**src/rtl/bus_pkg.sv**
```systemverilog
// Shared definitions for the two-master valid/ready bus arbiter: FSM state
// encoding, timeout read-back data and default bus widths.
package bus_pkg;

    localparam int DEFAULT_AW = 32;
    localparam int DEFAULT_DW = 32;

    // Read data returned to a master whose transaction was force-completed.
    localparam logic [31:0] BUS_ERR_DATA = 32'hFFFF_FFFF;

    typedef enum logic [1:0] {
        ST_IDLE = 2'd0,
        ST_OWN0 = 2'd1,
        ST_OWN1 = 2'd2,
        ST_GAP  = 2'd3
    } state_t;

endpackage

```
**src/rtl/bus_arbiter.sv**
```systemverilog
// Two-master round-robin arbiter for the valid/ready bus, one transaction per grant.
// Optional slave-hang timeout with sticky bus_err when BUS_TIMEOUT_EN is defined.
module bus_arbiter
    import bus_pkg::*;
#(
    parameter int AW      = DEFAULT_AW,
    parameter int DW      = DEFAULT_DW,
    parameter int TIMEOUT = 1023
) (
    input  logic            clk,
    input  logic            rst_n,
    input  logic [AW-1:0]   m0_addr,
    input  logic [DW-1:0]   m0_dout,
    input  logic [DW/8-1:0] m0_lane,
    input  logic            m0_wr,
    input  logic            m0_valid,
    output logic [DW-1:0]   m0_din,
    output logic            m0_ready,
    input  logic [AW-1:0]   m1_addr,
    input  logic [DW-1:0]   m1_dout,
    input  logic [DW/8-1:0] m1_lane,
    input  logic            m1_wr,
    input  logic            m1_valid,
    output logic [DW-1:0]   m1_din,
    output logic            m1_ready,
    output logic [AW-1:0]   s_addr,
    output logic [DW-1:0]   s_dout,
    output logic [DW/8-1:0] s_lane,
    output logic            s_wr,
    output logic            s_valid,
    input  logic [DW-1:0]   s_din,
    input  logic            s_ready,
    output logic [1:0]      grant,
    output logic            bus_err
);

    state_t        state;
    logic [1:0]    grant_q;
    logic          rr_last;
    logic          own0;
    logic          own1;
    logic          owner_valid;
    logic          expire;
    logic          finish;
    logic          pick0;
    logic [DW-1:0] rd_data;

    assign own0        = grant_q[0];
    assign own1        = grant_q[1];
    assign owner_valid = (own0 & m0_valid) | (own1 & m1_valid);
    assign finish      = owner_valid & (s_ready | expire);

    // On a tie, m0 wins only if m1 was the last master served.
    assign pick0 = m0_valid & (~m1_valid | rr_last);

    assign rd_data = expire ? DW'(BUS_ERR_DATA) : s_din;

    // NOTE: sequential state uses non-blocking assignments so every register
    // samples the pre-edge values regardless of statement order.
    always_ff @(posedge clk) begin
        if (!rst_n) begin
            state   <= ST_IDLE;
            grant_q <= 2'b00;
            rr_last <= 1'b1;
        end else begin
            case (state)
                ST_IDLE: begin
                    if (pick0) begin
                        state   <= ST_OWN0;
                        grant_q <= 2'b01;
                    end else if (m1_valid) begin
                        state   <= ST_OWN1;
                        grant_q <= 2'b10;
                    end
                end
                ST_OWN0, ST_OWN1: begin
                    // A dropped valid is an abort: release the bus without touching fairness.
                    if (!owner_valid || finish) begin
                        state   <= ST_GAP;
                        grant_q <= 2'b00;
                        if (finish) rr_last <= own1;
                    end
                end
                ST_GAP: state <= ST_IDLE;
                default: begin
                    state   <= ST_IDLE;
                    grant_q <= 2'b00;
                end
            endcase
        end
    end

`ifdef BUS_TIMEOUT_EN
    localparam int CW = $clog2(TIMEOUT + 1);

    logic [CW-1:0] cnt;
    logic          err_q;

    always_ff @(posedge clk) begin
        if (!rst_n) begin
            cnt   <= '0;
            err_q <= 1'b0;
        end else begin
            if (state == ST_IDLE)
                cnt <= '0;
            else if (state == ST_OWN0 || state == ST_OWN1)
                cnt <= cnt + CW'(1);
            if (expire) err_q <= 1'b1;
        end
    end

    // A real s_ready in the expiry cycle takes precedence over the timeout.
    assign expire  = owner_valid & ~s_ready & (cnt == CW'(TIMEOUT));
    assign bus_err = err_q;
`else
    assign expire  = 1'b0;
    assign bus_err = 1'b0;
`endif

    assign grant    = grant_q;
    assign s_valid  = owner_valid;
    assign s_addr   = own0 ? m0_addr : (own1 ? m1_addr : '0);
    assign s_dout   = own0 ? m0_dout : (own1 ? m1_dout : '0);
    assign s_lane   = own0 ? m0_lane : (own1 ? m1_lane : '0);
    assign s_wr     = own0 ? m0_wr   : (own1 ? m1_wr   : 1'b0);

    // Ready is gated by rst_n so a reset cycle never completes an in-flight access.
    assign m0_ready = own0 & finish & rst_n;
    assign m1_ready = own1 & finish & rst_n;
    assign m0_din   = own0 ? rd_data : '0;
    assign m1_din   = own1 ? rd_data : '0;

endmodule

```
**config.mk**
```make
export PLATFORM = ihp-sg13g2
export DESIGN_NAME = bus_arbiter
export DESIGN_NICKNAME = d
export VERILOG_FILES = /design/src/rtl/bus_pkg.sv /design/src/rtl/bus_arbiter.sv
export SDC_FILE = /design/constraint.sdc
export NUM_CORES = 1
export LEC_CHECK = 0
export BUFFER_PORTS_ARGS = -buffer_cell sg13g2_buf_2
export CAP_MARGIN = 30
export CORE_ASPECT_RATIO = 0.5
export CORE_MARGIN = 17
export CORE_UTILIZATION = 29
export DETAILED_ROUTE_END_ITERATION = 6
export GPL_ROUTABILITY_DRIVEN = 0
export PLACE_DENSITY = 0.88
export SLEW_MARGIN = 40
export SYNTH_ARGS = -nofsm -noshare
export SYNTH_HDL_FRONTEND = slang
export SYNTH_SLANG_ARGS = --single-unit
```
**constraint.sdc**
```tcl
create_clock -name clk -period 1.1 [get_ports clk]
set_input_delay 0.11 -clock clk [delete_from_list [all_inputs] [get_ports clk]]
set_output_delay 0.11 -clock clk [all_outputs]
set_load 0.03 [all_outputs]
```
======== Word level (Yosys, flattened, before mapping) ========
Cells that the tools add are included.
operators by class
  equality and inequality tests ........... 5
  mux-type cells .......................... 16
  bitwise logic cells ..................... 11
  reductions and logical operators ........ 8
operators with widths
  operator                                             number
  two-way mux 32 bit                                   6
  bitwise AND 1 bit                                    8
  two-way mux 2 bit                                    4
  two-way mux 4 bit                                    2
  case mux 2 bit (3 select lines)                      1
  AND reduction 3 bit                                  2
  equality test 2 bit, second input constant           2
  case mux 2 bit (2 select lines)                      1
  != test 3 bit, second input constant                 1
  equality test 2 x 1 -> 1 bit, second input constant  1
  zero test 2 bit                                      1
  two-way mux 1 bit                                    2
  != test 2 bit, second input constant                 1
  OR 1 bit                                             2
  AND reduction 2 bit                                  1
  nonzero test 2 bit                                   1
  OR reduction 2 bit                                   1
  zero test 1 bit                                      1
  logical OR 1 bit                                     1
  inverter 1 bit                                       1
storage, ports and cells
  register bits after elaboration ......... 5
  input port bits ......................... 175
  output and inout bits ................... 139
  logic and storage cells ................. 43

======== Longest topological paths before layout ========
  depth in word-level cells ............... 6
  mapped depth ............................ 7
  gate-level depth less buffers ........... 4

======== Worst setup path after synthesis ========
No wires, ideal clock.
  path kind ............................... flip-flop to output port
  start ................................... register grant_q[1], in the netlist grant[1]
  end ..................................... output port m0_ready
  arrival ................................. 0.975 ns
  path slack .............................. 0.015 ns
  cell stages (with the launch flop) ...... 6
  path buffers ............................ 1
  cells stage by stage .................... dfrbpq_1 buf_8 a22oi_1 inv_1 and3_1 and2_1
between the ends
  longest elaborated chain between the ends .. 5
ends and longest elaborated chain
  what                             RTL line            text
  from (decl)                      bus_arbiter.sv:38   logic [1:0] grant_q;
  from (signal assigned)           bus_arbiter.sv:63   grant_q <= 2'b00;
  from (signal assigned)           bus_arbiter.sv:70   grant_q <= 2'b01;
  from (signal assigned)           bus_arbiter.sv:73   grant_q <= 2'b10;
  bitwise AND 1 bit                bus_arbiter.sv:50   assign owner_valid = (own0 & m0_valid) | (own1 & m1_valid);
  OR 1 bit                         bus_arbiter.sv:50
  named net s_valid                bus_arbiter.sv:30   output logic s_valid,
  bitwise AND 1 bit                bus_arbiter.sv:51   assign finish = owner_valid & (s_ready | expire);
  bitwise AND 1 bit (2 in series)  bus_arbiter.sv:128  assign m0_ready = own0 & finish & rst_n;
  to (decl)                        bus_arbiter.sv:18   output logic m0_ready,
The timed path passes the listed nets, and every way through them passes these cells.

======== Worst setup path in the final report ========
  start ................................... register grant_q[1], in the netlist grant[1]
  end ..................................... output port s_dout[10]
between the ends
  longest elaborated chain between the ends .. 2
ends and longest elaborated chain
  what                              RTL line            text
  two-way mux 32 bit (2 in series)  bus_arbiter.sv:123  assign s_dout = own0 ? m0_dout : (own1 ? m1_dout : '0);
  to (decl)                         bus_arbiter.sv:27   output logic [DW-1:0] s_dout,
Every way passes these cells.

==> flow_metrics.tcl <==
set metrics [dict create \
    worst_slew_pin_slew_ns 0.168 \
    htree_levels 1 \
    cts_sinks 5 \
    ys_chip_area_sq_um 2540 \
    dp_slack_ns -0.0183 \
    yosysSeqAreaShare 0.0963 \
    synth.most_common_cell "inv_1" \
    syn2layout_area_growth_pct 167 \
    post-dp-hpwl_mm 15.1 \
    synthTopCellsByArea "a22oi_1 30%, and2_1 24%, inv_1 15%" \
    clkTransAtPathRegs_ns 0.03 \
    ys_warn_count 1 \
    top_layer "Metal4" \
    avgSynthCellArea_sq_um 9.51 \
    route.vias.total 3365 \
    min_path_type "in -> reg" \
    ir_drop_mv 6.26 \
    syn_inst 268 \
    drive_gt1_frac 0.576 \
    nWellTaps 0 \
    insertion_delay_ns 0.16 \
    rows 17 \
    grt_remaining_overflow 0 \
    crit_path_max_fanout 8 \
    grt_setup_unrepaired "true" \
    numCtsBuffers 3 \
    grt_usage 0.120 \
    grt_pass1_vias 2761 \
    routed_wl_mm 18.9 \
    yosysTopAreaCell "a22oi_1" \
    first_pass_iters 5 \
    vias_per_cell 5.49 \
    fin_skew_ns 0.00503 \
    powerDensity_nw_per_um2 331 \
    cts_root_buf "buf_4" \
    die_x_um 167 \
    fin_crit_sh 1.03 \
    slowest_stage "dfrbpq_2" \
    cellLeakagePower_nw 204 \
    metal3_length_mm 6.09 \
    start_util 0.300 \
    wl_metal2_mm 11.4 \
    cp_cell_sequence "nor2b_2, buf_8, buf_16, a22oi_1, inv_1, buf_8" \
    place_inst 602 \
    die_y_um 100 \
    antenna_found_initial 0 \
    drtAntennaViolNets 0 \
    hold_buffers 0 \
    io_pins 314 \
    placement.io_buffers 312 \
    fin_crit_ns 1.13 \
    start_kind "flip-flop" \
    slowest_delay_ns 0.19 \
    synth.top_cell.area_share 0.298 \
    setup_ws_ns -0.0305 \
    criticalPathCategory "reg -> out" \
    cp.required_ns 0.99 \
    worst_path_most_repeated_cell "buf_8" \
    core_sq_um 8480 \
    final_hold_viol_count 0 \
    violations "negative setup slack" \
    netlist_area_sq_um 2550 \
    synth_cell_types 23 \
    fmax_mhz 885 \
    clockBufferDepth 2 \
    synth.top_cells.by_count "72 x inv_1, 70 x a22oi_1, 67 x and2_1" \
    setup_viol 13 \
    synth-seq-cells 5 \
    outcome "complete, but fails checks" \
    fin_cells 613 \
    relSlewSlack 0.933 \
    final_max_slew_viol_count 0 \
    synthFlopType "dfrbpq_1" \
    final_nets 789 \
    cap_violations 0 \
    grt_pass1_wl_mm 22.0 \
    dieArea_sq_um 16700 \
    wl_metal4_mm 1.42 \
    grt_max_degree 9 \
    drt_iter0_markers 312 \
    drv_fanout 0 \
    cts_tree "built" \
    diodes 0 \
    arrival_ns 1.02 \
    wl_per_cell_um 30.8 \
    drcViolationCount 0 \
    cp-end-kind "primary output" \
]
-- cell usage in the layout (no fill, tap or decap) --
cell and instances:
a21oi_1 2, a221oi_1 1, a22oi_1 70, and2_1 67
and3_1 1, buf_1 17, buf_16 5, buf_2 266
buf_4 12, buf_8 65, dfrbpq_1 3, dfrbpq_2 2
inv_1 71, inv_2 2, mux2_1 1, nand2_1 5
nand2b_1 2, nand3b_1 1, nand4_1 2, nor2_1 1
nor2b_1 2, nor2b_2 1, nor3_1 1, nor4_1 1
o21ai_1 5, tiehi 5, tielo 1, xor2_1 1
-- kinds of logic after synthesis --
| logic type | after synthesis | share of synthesized area |
|---|---|---|
| AO/OA/AOI/OAI | 78 | 0.329 |
| XOR/XNOR | 1 | 0.00570 |
| buffers and inverters | 97 | 0.256 |
| flip-flops | 5 | 0.0963 |
| multiplexers | 1 | 0.00713 |
| other | 2 | 0.00570 |
| AND/OR/NAND/NOR | 84 | 0.300 |
-- where the power goes --
group	switching [mW]	internal, mW
clock	0.0544	0.102
sequential	0.0140	0.265
combinational	0.897	0.918
total	0.966	1.29
-- path summary, 6_finish.rpt --
path / start / cells after the start / to / slack [ns]
worst max-delay path: grant[1] / 6 / s_dout[10] / -0.03
worst min-delay path: rst_n / 2 / rr_last / 0.15
worst max register to register: grant[0] / 7 / rr_last / 0.11
worst min register to register: grant[0] / 3 / grant[0] / 0.39
-- metrics by stage --
step | util | hold WS (ns) | instance area, sq um | power (mW) | TNS (ns)
floorplan | - | 0.183 | 2580 | 1.00 | 0
global placement | 0.645 | 0.303 | 5470 | 1.57 | 0
detailed placement | 0.646 | 0.307 | 5480 | 1.59 | -0.0183
CTS | 0.664 | 0.142 | 5630 | 1.79 | -0.202
global route | 0.802 | 0.155 | 6800 | 2.36 | -3.08
finish | 0.802 | 0.147 | 6800 | 2.25 | -0.190
-- sequential cells by signal (all words and copies together), names as in the netlist --
name / flops
rr_last: 1
grant: 2
state: 2
-- worst max-delay path, delay by kind of cell, from the launching register on --
| family | cells | cell delay, ns |
|---|---|---|
| buffers and inverters | 4 | 0.41 |
| AND/OR/NAND/NOR | 1 | 0.19 |
| AO/OA/AOI/OAI | 1 | 0.07 |
| flip-flops | 1 | 0.19 |
-- per-layer routing --
metal   track usage  vias to the layer above
Metal3        0.151                      210
Metal4            0                        0
Metal1            -                     1557
Metal5            0                        -
Metal2        0.367                     1598
-- layout make-up --
| cell class | count | area (sq um) |
|---|---|---|
| timing repair buffer | 362 | 4430 |
| fill | 347 | 1680 |
| multi-input combinational | 164 | 1640 |
| inverter | 72 | 396 |
| sequential | 5 | 249 |
| clock buffer | 3 | 43.5 |
| tie | 6 | 43.5 |
| clock inverter | 1 | 5.44 |
-- repair_timing --
item / 4_1_cts / 5_1_grt
gates cloned: 0 / 0
setup endpoints to repair: 90 / 99
resized for setup: 25 / 152
setup buffers: 0 / 7
pin swaps: 1 / 44
Note: power is estimated with default switching activity, not from simulation.
